==> src/rtl/simple_top_safety_pkg.sv <==
// Shared types and constants for the SIMPLE_TOP parity-error collector.
package simple_top_safety_pkg;

    localparam int unsigned DEFAULT_NUM_SRC = 4;

    localparam int unsigned SRC_WADDR = 0;
    localparam int unsigned SRC_WDATA = 1;
    localparam int unsigned SRC_RADDR = 2;
    localparam int unsigned SRC_RDATA = 3;

    typedef enum logic [1:0] {
        StIdle    = 2'd0,
        StPend    = 2'd1,
        StWaitClr = 2'd2
    } state_t;

endpackage

==> src/rtl/simple_top_rail_chk.sv <==
// Dual-rail complementarity check for one source: two consecutive mismatch cycles latch a fault
// that only reset clears.
module simple_top_rail_chk (
    input  logic ACLK,
    input  logic RESET_ACLK,
    input  logic err,
    input  logic errb,
    output logic fault
);

    logic mism;
    logic mism_q;
    logic fault_q;

    assign mism = (err == errb);

    always_ff @(posedge ACLK or posedge RESET_ACLK) begin
        if (RESET_ACLK) begin
            mism_q  <= 1'b0;
            fault_q <= 1'b0;
        end else begin
            mism_q <= mism;
            if (mism && mism_q) begin
                fault_q <= 1'b1;
            end
        end
    end

    assign fault = fault_q;

endmodule

==> src/rtl/simple_top_err_collector.sv <==
// Collects dual-rail parity errors: edge-detected events, sticky status, saturating counter,
// interrupt with ack/clear handshake and a fatal rail-fault flag.
module simple_top_err_collector
    import simple_top_safety_pkg::*;
#(
    parameter int unsigned NUM_SRC = DEFAULT_NUM_SRC,
    parameter int unsigned CNT_W   = 8
) (
    input  logic               ACLK,
    input  logic               RESET_ACLK,
    input  logic [NUM_SRC-1:0] ERR_IN,
    input  logic [NUM_SRC-1:0] ERR_IN_B,
    input  logic [NUM_SRC-1:0] EN_SRC,
    input  logic               CLR_VALID,
    input  logic [NUM_SRC-1:0] CLR_MASK,
    input  logic               CLR_CNT,
    output logic               CLR_READY,
    output logic               IRQ,
    input  logic               IRQ_ACK,
    output logic [NUM_SRC-1:0] ERR_STICKY,
    output logic [CNT_W-1:0]   ERR_CNT,
    output logic [NUM_SRC-1:0] RAIL_FAULT,
    output logic               FATAL
);

    localparam logic [CNT_W-1:0] CNT_MAX = '1;

    logic [NUM_SRC-1:0] err_q;
    logic [NUM_SRC-1:0] errb_q;
    logic [NUM_SRC-1:0] err_d;
    logic [NUM_SRC-1:0] ev;
    logic               any_ev;
    logic               clr_acc;
    logic [NUM_SRC-1:0] sticky_q;
    logic [NUM_SRC-1:0] sticky_nxt;
    logic [CNT_W-1:0]   cnt_q;
    logic [CNT_W-1:0]   cnt_nxt;
    state_t             state_q;

    assign ev      = err_q & ~err_d & EN_SRC;
    assign any_ev  = |ev;
    assign clr_acc = CLR_VALID & CLR_READY;

    // A new event wins over a clear of the same bit.
    always_comb begin
        sticky_nxt = sticky_q;
        if (clr_acc) begin
            sticky_nxt = sticky_q & ~CLR_MASK;
        end
        sticky_nxt = sticky_nxt | ev;
    end

    // Counter clear racing an event leaves exactly that one event counted.
    always_comb begin
        cnt_nxt = cnt_q;
        if (clr_acc && CLR_CNT) begin
            cnt_nxt = any_ev ? CNT_W'(1) : '0;
        end else if (any_ev && (cnt_q != CNT_MAX)) begin
            cnt_nxt = cnt_q + CNT_W'(1);
        end
    end

    always_ff @(posedge ACLK or posedge RESET_ACLK) begin
        if (RESET_ACLK) begin
            err_q    <= '0;
            errb_q   <= '0;
            err_d    <= '0;
            sticky_q <= '0;
            cnt_q    <= '0;
        end else begin
            err_q    <= ERR_IN;
            errb_q   <= ERR_IN_B;
            err_d    <= err_q;
            sticky_q <= sticky_nxt;
            cnt_q    <= cnt_nxt;
        end
    end

    always_ff @(posedge ACLK or posedge RESET_ACLK) begin
        if (RESET_ACLK) begin
            state_q <= StIdle;
        end else begin
            case (state_q)
                StIdle: begin
                    if (|sticky_q) state_q <= StPend;
                end
                StPend: begin
                    if (IRQ_ACK) state_q <= StWaitClr;
                end
                StWaitClr: begin
                    if (any_ev) begin
                        state_q <= StPend;
                    end else if (sticky_q == '0) begin
                        state_q <= StIdle;
                    end
                end
                default: state_q <= StIdle;
            endcase
        end
    end

    for (genvar i = 0; i < NUM_SRC; i++) begin : g_rail
        simple_top_rail_chk u_rail_chk (
            .ACLK       (ACLK),
            .RESET_ACLK (RESET_ACLK),
            .err        (err_q[i]),
            .errb       (errb_q[i]),
            .fault      (RAIL_FAULT[i])
        );
    end

    assign IRQ        = (state_q == StPend);
    assign CLR_READY  = (state_q != StPend);
    assign ERR_STICKY = sticky_q;
    assign ERR_CNT    = cnt_q;
    assign FATAL      = |RAIL_FAULT;

endmodule
==> config.mk <==
export PLATFORM = asap7
export DESIGN_NAME = simple_top_err_collector
export DESIGN_NICKNAME = d
export VERILOG_FILES = /design/src/rtl/simple_top_safety_pkg.sv /design/src/rtl/simple_top_rail_chk.sv /design/src/rtl/simple_top_err_collector.sv
export SDC_FILE = /design/constraint.sdc
export NUM_CORES = 1
export LEC_CHECK = 0
export BUFFER_PORTS_ARGS = -buffer_cell BUFx4_ASAP7_75t_R
export CELL_PAD_IN_SITES_DETAIL_PLACEMENT = 1
export CELL_PAD_IN_SITES_GLOBAL_PLACEMENT = 2
export CORE_MARGIN = 1.2
export CORE_UTILIZATION = 40
export CORNER = WC
export DETAILED_ROUTE_END_ITERATION = 8
export PLACE_DENSITY_LB_ADDON = 0.1
export SKIP_CTS_REPAIR_TIMING = 1
export SYNTH_ARGS = -nofsm -noshare
export SYNTH_HDL_FRONTEND = slang
export SYNTH_SLANG_ARGS = --single-unit
==> constraint.sdc <==
# times in ps, capacitances in fF
create_clock -name ACLK -period 740 [get_ports ACLK]
set_input_delay 37 -clock ACLK [delete_from_list [all_inputs] [get_ports ACLK]]
set_output_delay 37 -clock ACLK [all_outputs]
set_load 2 [all_outputs]
* Word level (Yosys, flattened, before mapping)
Index checks and enable logic that the tools add are counted.
W data, S select, Z words.
** Storage, ports and cells
- Flip-flop bits (word level) :: 34
- Bits in latches :: 0
- Memory bits (writable) :: 0
- Memory bits (read-only) :: 0
- Memories :: 0
** Operators by class
- Add/sub/neg operators :: 1
- $mul :: 0
- Divide/modulo/power cells :: 0
- Magnitude comparators :: 0
- Equality and inequality tests :: 11
- Shift operators :: 0
- Mux-type cells :: 9
- Bitwise gates (word level) :: 7
- Reduce and logical (&&, ||, !) cells :: 13
** Operators by type and width (number)
- $mux W8 :: 2
- $and A4 B4 Y4 :: 3
- $reduce_or A4 Y1 :: 3
- $add A8 B1 Y8 const B :: 1
- $mux W2 :: 4
- $ne A8 B8 Y1 const B :: 1
- $not A4 Y4 :: 2
- $logic_and A1 B1 Y1 :: 6
- $pmux W2 S3 :: 1
- $eq A1 B1 Y1 :: 4
- $logic_not A4 Y1 :: 1
- $mux W4 :: 1
- $ne A2 B1 Y1 const B :: 2
- $or A4 B4 Y4 :: 1
- $ne A3 B3 Y1 const B :: 1
- $reduce_and A3 Y1 :: 1
- $eq A2 B1 Y1 const B :: 1
- $eq A2 B2 Y1 const B :: 1
- $logic_not A2 Y1 :: 1
- $ne A2 B2 Y1 const B :: 1
- $reduce_bool A2 Y1 :: 1
- $and A1 B1 Y1 :: 1
- $mux W1 :: 1

* Depth between registers and ports, before layout
Gate-level depths: netlist (run 1).
- Depth after elaboration :: 7
- Mapped depth :: 6
- Depth with buffers taken out :: 5

* Modules after synthesis
A second synthesis (run 1) with hierarchy kept.
** Second synthesis, totals
- Cell total of the unflattened synthesis :: 145
- Area total of the unflattened synthesis :: 22.264 sq um
** Modules (own cells, without submodules)
- simple_top_err_collector :: instances 1, cells an instance 113, area each 17.423 sq um
- simple_top_rail_chk :: instances 4, cells an instance 8, area each 1.210 sq um

* Least setup slack after synthesis (run 1)
No wires, ideal clock.
- Kind :: register -> register
- From :: register cnt_q[0], in the netlist ERR_CNT[0]
- To :: register cnt_q[5], in the netlist ERR_CNT[5]
- Arrival :: 332.6 ps
- Slack :: 375.0 ps
- Cell stages (with the launch flop) :: 6
- Buffers on the path :: 1
- Clock period less this slack :: 365.0 ps
- Cell sequence :: DFFASRHQNx1 OR3x1 OR4x1 OAI21x1 OA211x2 BUFx6f
** On the way
- Word-level cells in the longest chain between the ends :: 3
- Elaborated cells between the ends (all ways) :: 6
- Classes of those cells :: add/sub (1); eq/ne (1); mux (2); reduce/logical (2)
** RTL lines
- from (decl) :: line simple_top_err_collector.sv:36 : logic [CNT_W-1:0] cnt_q;
- from (signal assigned) :: line simple_top_err_collector.sv:75 : cnt_q <= cnt_nxt;
- $add A8 B1 Y8 / $ne A8 B8 Y1 (equally long branches) :: line simple_top_err_collector.sv:59, simple_top_err_collector.sv:58
- $mux W8 / $logic_and A1 B1 Y1 (equally long branches) :: line simple_top_err_collector.sv:58 : end else if (any_ev && (cnt_q != CNT_MAX)) begin
- $mux W8 / $reduce_bool A2 Y1 (equally long branches)
Several ways; a longest one is shown, not always the timed one. The select of a mux whose other input is x is not followed.
A chain may end at the register's enable or synchronous reset.

* Final worst setup path (run 1)
- From :: register err_q[2]
- To :: register cnt_q[5], in the netlist ERR_CNT[5]
** On the way
- Word-level cells in the longest chain between the ends :: 5
** RTL lines
- from (decl) :: line simple_top_err_collector.sv:28 : logic [NUM_SRC-1:0] err_q;
- from (signal assigned) :: line simple_top_err_collector.sv:65 : err_q <= '0;
- from (signal assigned) :: line simple_top_err_collector.sv:71 : err_q <= ERR_IN;
- $and A4 B4 Y4 (2 in a row) :: line simple_top_err_collector.sv:40 : assign ev = err_q & ~err_d & EN_SRC;
- $reduce_or A4 Y1 :: line simple_top_err_collector.sv:41 : assign any_ev = |ev;
- $logic_and A1 B1 Y1 :: line simple_top_err_collector.sv:58
- $reduce_bool A2 Y1 (no source line)
Every way passes these cells.

==> impl_metrics.py, run 1 <==
metrics = {
    "yosys": {
        "synthCells": 133,
        "yosysSeqAreaShare_pct": 57.3,
        "ys.flop_type": "DFFASRHQNx1",
        "ys_types": 31,
        "synth_warnings": 1,
        "synthArstFlopShare_pct": 100,
        "avgSynthCellArea_sq_um": 0.169,
        "netlist_area_sq_um": 22.5,
        "synth_seq_cells": 34,
    },
    "worst_setup_path": {
        "cp-start-kind": "register",
        "critPathBufInv": 1,
        "reg2regPathDepth": 5,
        "worst-setup-path-type": "reg2reg",
        "r2r_end": "ERR_CNT[5]",
        "worst-path-max-fanout": 15,
        "rr_startpoint": "err_q[2]",
        "path_delay_family": "simple AND/OR/NAND/NOR gates",
        "cp-end-kind": "register",
        "cp_cell_sequence": "INVx4, NAND3x2, AND4x2, OR3x1, OA211x2",
        "critPathLaunch": "err_q[2]",
        "worstPathRequired_ps": 789,
        "max_stage_delay_ps": 114,
        "r2r_setup_slack_ps": 352,
        "slowest_stage": "DFFASRHQNx1",
        "arrival_ps": 437,
    },
    "floorplan": {
        "start_util_pct": 41.4,
        "fp.dieArea_sq_um": 98.0,
        "ios": 40,
        "coreArea_sq_um": 54.3,
        "num_rows": 27,
        "die_w_um": 9.90,
        "die_h_um": 9.90,
    },
    "place": {
        "dp.cells": 251,
        "dp_hpwl_um": 323,
        "dpl_cell_area_sq_um": 28.6,
        "place_congestion": 0.561,
        "io_buffers": 39,
    },
    "global_route": {
        "grt_usage_pct": 5.45,
        "grt_max_degree": 35,
        "grt_pass1_wl_um": 676,
        "first_global_vias": 1433,
        "overflow": 0,
    },
    "route": {
        "antenna_left": 0,
        "wl_m3_um": 215,
        "m2_length_um": 164,
        "drt_iter0_markers": 10,
        "drcViolationCount": 0,
        "via_per_inst": 5.23,
        "dr.pass1.iters": 2,
        "wl_m4_um": 32,
        "totalWireLength_um": 429,
        "vias": 1463,
        "routedWlPerCell_um": 1.53,
    },
    "finish": {
        "layout.nets": 247,
        "nFillCells": 402,
        "most-common-layout-cells": "BUFx4 (39), DFFASRHQNx1 (34), TIEHIx1 (34)",
        "layout-drive-gt1-share_pct": 42.9,
        "post-route-util_pct": 56.8,
        "layout.cells.non_filler": 280,
        "layout_commonest_cell": "BUFx4",
        "diodes": 0,
        "area_growth_pct": 37.1,
        "design_area_sq_um": 30.9,
    },
    "power_and_ir_drop": {
        "total_power_mw": 0.121,
        "p_leak_nw": 296,
        "vdd_drop_max_mv": 0.727,
        "pwr_density_cell_nw_per_um2": 3930,
        "switchingPower_mw": 0.0426,
        "power_frac_comb_pct": 37.9,
        "switching_share_pct": 35.1,
        "p_seq_share_pct": 43.2,
        "intPower_mw": 0.0783,
        "power_frac_clock_pct": 18.9,
    },
    "sta": {
        "rsz0062_at_grt": "false",
        "finClkSkew_ps": 7.92,
        "fmax_mhz": 2580,
        "fin_tns_setup_ps": 0,
        "final_max_slew_viol_count": 0,
        "hold_viol_final": 0,
        "finalCritPeriodShare_pct": 52.4,
        "setup_viol": 0,
        "worstMarginPinSlew_ps": 217,
        "layout_min_cycle_time_ps": 388,
        "max_slew_margin_pct": 32.1,
    },
    "worst_hold_path": {
        "hold_path.startpoint": "EN_SRC[2]",
        "min_to": "ERR_STICKY[2]",
        "holdPathStages": 3,
        "min_path_type": "in2reg",
    },
    "clock_network": {
        "cts_buffer_depth": 2,
        "clkSinkCount": 34,
        "tritoncts": "built",
        "numCtsBuffers": 5,
        "clk_pin_slew_worst_paths_ps": 49,
        "insertion_delay_ps": 76,
        "htreeDepth": 2,
        "cts_root_buffer": "BUFx2",
    },
    "status": {
        "run_status": "completed",
    },
    "flow_run": {
        "cap_violations": 0,
    },
}
-- area by class of cell --
type | count | area [sq um] | area share [%]
clock inverter | 1 | 0.0729 | 0.236
clock buffer | 6 | 0.539 | 1.75
timing repair buffer | 61 | 5.58 | 18.1
multi-input combinational | 60 | 7.16 | 23.2
tap | 54 | 1.57 | 5.10
tie | 34 | 1.49 | 4.82
sequential | 34 | 12.9 | 41.8
inverter | 30 | 1.55 | 5.01
-- synthesized netlist by cell type (3+ instances only) --
cell type / n / area [sq um]
AND2x2: 3 / 0.262
AND4x1: 3 / 0.306
AO21x1: 8 / 0.700
AOI21x1: 3 / 0.350
BUFx2: 4 / 0.292
DFFASRHQNx1: 34 / 12.9
INVx1: 21 / 0.919
INVx2: 5 / 0.292
NAND2x1: 6 / 0.525
NAND3x2: 4 / 1.17
OAI21x1: 7 / 0.816
OR3x1: 6 / 0.525
OR4x1: 3 / 0.306
XNOR2x2: 4 / 0.642
-- power by group through the flow --
stage	Combinational [mW]	Sequential, mW	Clock (mW)
floorplan	0.0301	0.0526	0
global placement	0.0437	0.0534	0
detailed placement	0.0442	0.0535	0
CTS	0.0443	0.0524	0.0235
global route	0.0486	0.0530	0.0248
finish	0.0459	0.0524	0.0229
-- worst max-delay path by stage --
stage	depth (start not counted)	endpoint	slack, ps
global placement	5	ERR_CNT[5]	365
CTS	5	ERR_CNT[5]	350
finish	5	ERR_CNT[5]	352
global route	5	ERR_CNT[5]	341
detailed placement	5	ERR_CNT[5]	357
floorplan	5	ERR_CNT[5]	375
-- worst min-delay path, cell delays in order --
cell and delay, ps:
BUFx4 36, NAND3x2 24, NAND2x1 14
-- routing by layer --
layer	up-vias	part of all wire [%]	GRT usage, %
M1	565	-	-
M2	815	38	11.8
M3	62	50	10.5
M4	21	7.5	2.30
M5	0	4.0	2.26
M6	0	0	0
M7	-	0	0
-- stage by stage --
| stage | hold WS [ps] | setup slack [ps] |
|---|---|---|
| final | 6.34 | 352 |
| after global routing | 1.73 | 341 |
| after CTS | -36.8 | 350 |
| after detailed placement | 55.6 | 357 |
| after global placement | 55.5 | 365 |
| after floorplan | 18.1 | 375 |
-- logic make-up (layout without fill, tap and decap cells) --
family | count (synthesis) | in the layout | synth area share (%)
buffers and inverters | 38 | 98 | 10.7
flip-flops | 34 | 34 | 57.3
AND/OR/NAND/NOR | 33 | 33 | 18.0
AO/OA/AOI/OAI | 23 | 23 | 11.0
XOR/XNOR | 4 | 4 | 2.85
other | 1 | 34 | 0.194
-- state kept, by name (all words and copies together), names as in the netlist --
signal                    cells
ERR_CNT                       8
state_q                       2
ERR_STICKY                    4
err_d                         4
errb_q                        4
g_rail.u_rail_chk.mism_q      4
g_rail.u_rail_chk.fault       4
err_q                         4
No activity file was read; power rests on OpenSTA's default activity.
==> run 2: changes to the inputs <==
- CORE_UTILIZATION: 40 -> 37
- clock period: 740 -> 370 ps (I/O delays scaled with it)
==> run 2 against run 1 <==
Power grew 110%. Non-clock buffer count grew 30. Sequential power grew 91%. Highest routed layer unchanged. Register-to-register slack lost 340 ps. Via count grew 14%. Cell count grew 11%. Combinational power grew 140%. Clock power grew 100%. Global-route usage shrank 0.065 points. Sequential share of layout area shrank 2.9 points. Maximum frequency grew 8.5%. Flip-flop and latch count is the same.
==> impl_metrics.py, run 2 (same netlist as run 1, synthesis figures left out) <==
metrics = {
    "place": {
        "place_congestion": 0.536,
        "dp_hpwl_um": 337,
        "dp_slack_ps": 0.0331,
        "io_buffers": 39,
        "dpl_cell_area_sq_um": 29.4,
    },
    "global_route": {
        "grt_usage_pct": 5.38,
        "grt_pass1_wl_um": 686,
        "overflow": 0,
        "first_global_vias": 1501,
        "grt_max_degree": 35,
    },
    "finish": {
        "most-common-layout-cells": "BUFx2 (55), BUFx4 (39), DFFASRHQNx1 (34), TIEHIx1 (34), INVx1 (20)",
        "diodes": 0,
        "largest_register_ffs": 8,
        "nFillCells": 446,
        "layout-drive-gt1-share_pct": 49.6,
        "ff_latch_area_sq_um": 12.9,
        "area_growth_pct": 47.5,
        "layout.nets": 277,
        "layout_commonest_cell": "BUFx2",
        "multi_input_area_sq_um": 7.16,
        "design_area_sq_um": 33.2,
    },
    "sta": {
        "hold_viol_final": 0,
        "hold_ws_ps": 1.91,
        "max_slew_margin_pct": 28.7,
        "finClkSkew_ps": 7.43,
        "setup_viol": 0,
        "fin_tns_setup_ps": 0,
        "layout_min_cycle_time_ps": 358,
        "finalCritPeriodShare_pct": 96.7,
        "setup_ws_ps": 12.4,
        "rsz0062_at_grt": "false",
        "final_max_slew_viol_count": 0,
        "fmax_mhz": 2800,
        "worstMarginPinSlew_ps": 228,
    },
    "power_and_ir_drop": {
        "vdd_drop_max_mv": 1.50,
        "total_power_mw": 0.256,
        "pwr_density_cell_nw_per_um2": 7700,
        "power_frac_comb_pct": 42.8,
        "switchingPower_mw": 0.0894,
        "power_frac_clock_pct": 18.1,
        "p_seq_share_pct": 39.1,
        "intPower_mw": 0.166,
        "switching_share_pct": 35.0,
        "p_leak_nw": 328,
    },
    "route": {
        "dr.pass1.iters": 3,
        "routedWlPerCell_um": 1.53,
        "antenna_left": 0,
        "drt_iter0_markers": 44,
        "vias": 1663,
        "drcViolationCount": 0,
        "totalWireLength_um": 478,
        "via_per_inst": 5.33,
    },
    "worst_setup_path": {
        "critPathBufInv": 2,
        "cp-end-kind": "register",
        "reg2regPathDepth": 5,
        "arrival_ps": 407,
        "cp_cell_sequence": "INVx3, NAND3x2, AND4x2, BUFx2, AO32x1",
        "worst-setup-path-type": "reg2reg",
        "r2r_end": "state_q[1]",
        "cp-start-kind": "register",
        "worstPathRequired_ps": 419,
        "slowest_stage": "DFFASRHQNx1",
        "r2r_setup_slack_ps": 12,
        "path_delay_family": "flip-flops",
        "max_stage_delay_ps": 111,
        "worst-path-max-fanout": 9,
        "rr_startpoint": "err_q[1]",
    },
    "clock_network": {
        "cts_root_buffer": "BUFx2",
        "clk_pin_slew_worst_paths_ps": 50,
        "clkSinkCount": 34,
        "numCtsBuffers": 5,
        "cts_buffer_depth": 2,
        "htreeDepth": 2,
        "tritoncts": "built",
        "insertion_delay_ps": 76,
    },
    "status": {
        "run_status": "completed",
    },
    "floorplan": {
        "coreArea_sq_um": 58.4,
        "start_util_pct": 38.5,
        "fp.dieArea_sq_um": 104,
        "die_h_um": 10.2,
        "die_w_um": 10.2,
        "ios": 40,
        "num_rows": 28,
    },
    "worst_hold_path": {
        "min_path_type": "in2async",
    },
    "flow_run": {
        "cap_violations": 0,
    },
}
==> run 2: cell type report <==
cell class | count | area share (%)
multi-input combinational | 60 | 21.6
timing repair buffer | 91 | 23.7
tap | 56 | 4.92
inverter | 30 | 4.66
clock buffer | 6 | 1.63
sequential | 34 | 38.8
tie | 34 | 4.48
clock inverter | 1 | 0.220
==> run 2: worst max path at each step <==
stage | from | to | slack [ps] | cells past startpoint
2_1_floorplan | ERR_CNT[0] | ERR_CNT[5] | 5 | 5
3_3_place_gp | err_q[1] | state_q[1] | 5 | 5
3_5_place_dp | err_q[2] | state_q[1] | 0.03 | 5
4_1_cts | err_q[1] | state_q[1] | -9 | 5
5_1_grt | err_q[1] | ERR_CNT[5] | 0.3 | 5
6_report | err_q[1] | state_q[1] | 12 | 5
==> run 2: per-stage QoR <==
| step | instances | utilization (%) |
|---|---|---|
| finish | 312 | 56.8 |
| global route | 312 | 56.8 |
| CTS | 270 | 51.4 |
| detailed placement | 263 | 50.4 |
| global placement | 263 | 50.4 |
| floorplan | 166 | - |
==> run 2: power groups by stage <==
stage                     logic [mW]  registers (mW)  clock network, mW
after global placement        0.0980           0.102                  0
after floorplan               0.0602           0.105                  0
final                          0.109          0.0999             0.0463
after global routing           0.115           0.101             0.0503
after CTS                     0.0997           0.100             0.0476
after detailed placement      0.0993           0.102                  0
==> run 2: per-layer routing <==
layer  vias to the layer above  GRT usage, %  routed length, um
M7                           -             0                  0
M6                           0             0                  0
M5                           0          2.25                 20
M4                          22          2.68                 26
M3                          76          10.7                257
M2                         940          10.8                172
M1                         625             -                  -
==> run 3: changes to the inputs <==
- SETUP_SLACK_MARGIN: default -> 20.0
- SLEW_MARGIN: default -> 40
==> run 3 against run 2 <==
Clock skew increased by 0.64 ps. Die area did not move. Hold slack improved by 4.9 ps. Register-to-register slack improved by 5 ps. Count of clock-buffer cells in the layout grew 1. Sequential share of layout area down 0.80 points. Critical endpoint is now ERR_CNT[1]. Largest cell class unchanged.
==> impl_metrics.py, run 3 (same netlist as run 1, synthesis figures left out) <==
metrics = {
    "status": {
        "run_status": "completed",
    },
    "route": {
        "totalWireLength_um": 478,
        "vias": 1627,
        "drt_iter0_markers": 15,
        "drcViolationCount": 0,
        "dr.pass1.iters": 3,
        "via_per_inst": 5.10,
        "antenna_left": 0,
        "routedWlPerCell_um": 1.50,
    },
    "power_and_ir_drop": {
        "power_frac_clock_pct": 20.8,
        "switching_share_pct": 33.5,
        "switchingPower_mw": 0.0898,
        "intPower_mw": 0.178,
        "pwr_density_cell_nw_per_um2": 7900,
        "power_frac_comb_pct": 41.8,
        "vdd_drop_max_mv": 1.87,
        "total_power_mw": 0.268,
        "p_leak_nw": 342,
        "p_seq_share_pct": 37.4,
    },
    "sta": {
        "finalCritPeriodShare_pct": 95.4,
        "rsz0062_at_grt": "true",
        "max_slew_margin_pct": 51.7,
        "fmax_mhz": 2830,
        "final_max_slew_viol_count": 0,
        "finClkSkew_ps": 8.07,
        "layout_min_cycle_time_ps": 353,
        "worstMarginPinSlew_ps": 155,
        "hold_viol_final": 0,
        "setup_viol": 0,
        "hold_ws_ps": 6.86,
    },
    "worst_setup_path": {
        "worst-setup-path-type": "reg2reg",
        "worstPathRequired_ps": 416,
        "cp-end-kind": "register",
        "cp_cell_sequence": "INVx2, AND5x2, AND4x1, OR3x1, AND3x2",
        "arrival_ps": 399,
        "max_stage_delay_ps": 113,
        "slowest_stage": "DFFASRHQNx1",
        "worst-path-max-fanout": 5,
        "cp-start-kind": "register",
    },
    "clock_network": {
        "cts_buffer_depth": 2,
        "htreeDepth": 2,
        "tritoncts": "built",
        "clkSinkCount": 34,
        "cts_root_buffer": "BUFx2",
        "numCtsBuffers": 5,
        "insertion_delay_ps": 75,
        "clk_pin_slew_worst_paths_ps": 50,
    },
    "worst_hold_path": {
        "min_path_type": "in2async",
    },
    "floorplan": {
        "die_w_um": 10.2,
        "fp.dieArea_sq_um": 104,
        "start_util_pct": 38.5,
        "num_rows": 28,
        "coreArea_sq_um": 58.4,
        "die_h_um": 10.2,
        "ios": 40,
    },
    "flow_run": {
        "cap_violations": 0,
    },
    "finish": {
        "largest_register_ffs": 8,
        "diodes": 0,
        "area_growth_pct": 50.6,
        "layout_commonest_cell": "BUFx2",
        "most-common-layout-cells": "BUFx2 (60), BUFx4 (39), DFFASRHQNx1 (34), TIEHIx1 (34), INVx1 (19)",
        "layout-drive-gt1-share_pct": 51.3,
        "layout.nets": 284,
        "post-route-util_pct": 58.0,
    },
    "global_route": {
        "grt_usage_pct": 5.54,
        "grt_pass1_wl_um": 704,
        "grt_max_degree": 35,
        "overflow": 0,
        "first_global_vias": 1458,
    },
    "place": {
        "io_buffers": 39,
        "dp_hpwl_um": 342,
        "place_congestion": 0.528,
    },
}
==> run 3: cell count changes in the layout (fill, tap and decap cells not counted), sizes merged <==
cell and delta:
INV -1, BUF +7, AND4 +1
==> run 3: metal layers <==
layer / GRT usage (%) / wire length [um]
M5: 2.50 / 15
M4: 2.16 / 32
M6: 0 / 0
M7: 0 / 0
M3: 10.7 / 245
M2: 11.8 / 185
==> run 3: path summary, 6_finish.rpt <==
path                                  from  slack (ps)  cells after the start         end
worst max-delay path            ERR_CNT[3]          17                      5  ERR_CNT[1]
worst min-delay path            RESET_ACLK           7                      3    err_q[3]
worst max register to register  ERR_CNT[3]          17                      5  ERR_CNT[1]
worst min register to register    err_q[2]          85                      1    err_d[2]
max in group asynchronous       RESET_ACLK         312                      3  state_q[1]
min in group ACLK                  IRQ_ACK          11                      5  state_q[0]
==> run 3: per-stage QoR <==
stage	std cells	setup slack [ps]	TNS, ps	instance area [sq um]
2_1_floorplan	166	7.18	0	23.9
3_3_place_gp	263	14.1	0	29.4
3_5_place_dp	263	8.16	0	29.4
4_1_cts	270	-1.34	-2.66	30.2
5_1_grt	319	9.31	0	33.9
6_report	319	16.9	0	33.9
==> run 3: worst max-delay path, delay by kind of cell, from the launching register on <==
kind	cells	cell delay, ps
AND/OR/NAND/NOR	4	187
buffers and inverters	1	23
flip-flops	1	113
==> run 3: power by group through the flow <==
stage / Sequential [mW] / Clock, mW / Combinational (mW)
2_1_floorplan: 0.105 / 0 / 0.0602
3_3_place_gp: 0.102 / 0 / 0.0974
3_5_place_dp: 0.102 / 0 / 0.0990
4_1_cts: 0.100 / 0.0569 / 0.0993
5_1_grt: 0.101 / 0.0596 / 0.119
6_report: 0.100 / 0.0557 / 0.112
==> run 3: layout make-up <==
type,instances,area (sq um)
fill,429,24.5
sequential,34,12.9
timing repair buffer,97,8.25
multi-input combinational,61,7.28
tap,56,1.63
inverter,30,1.57
tie,34,1.49
clock buffer,7,0.773
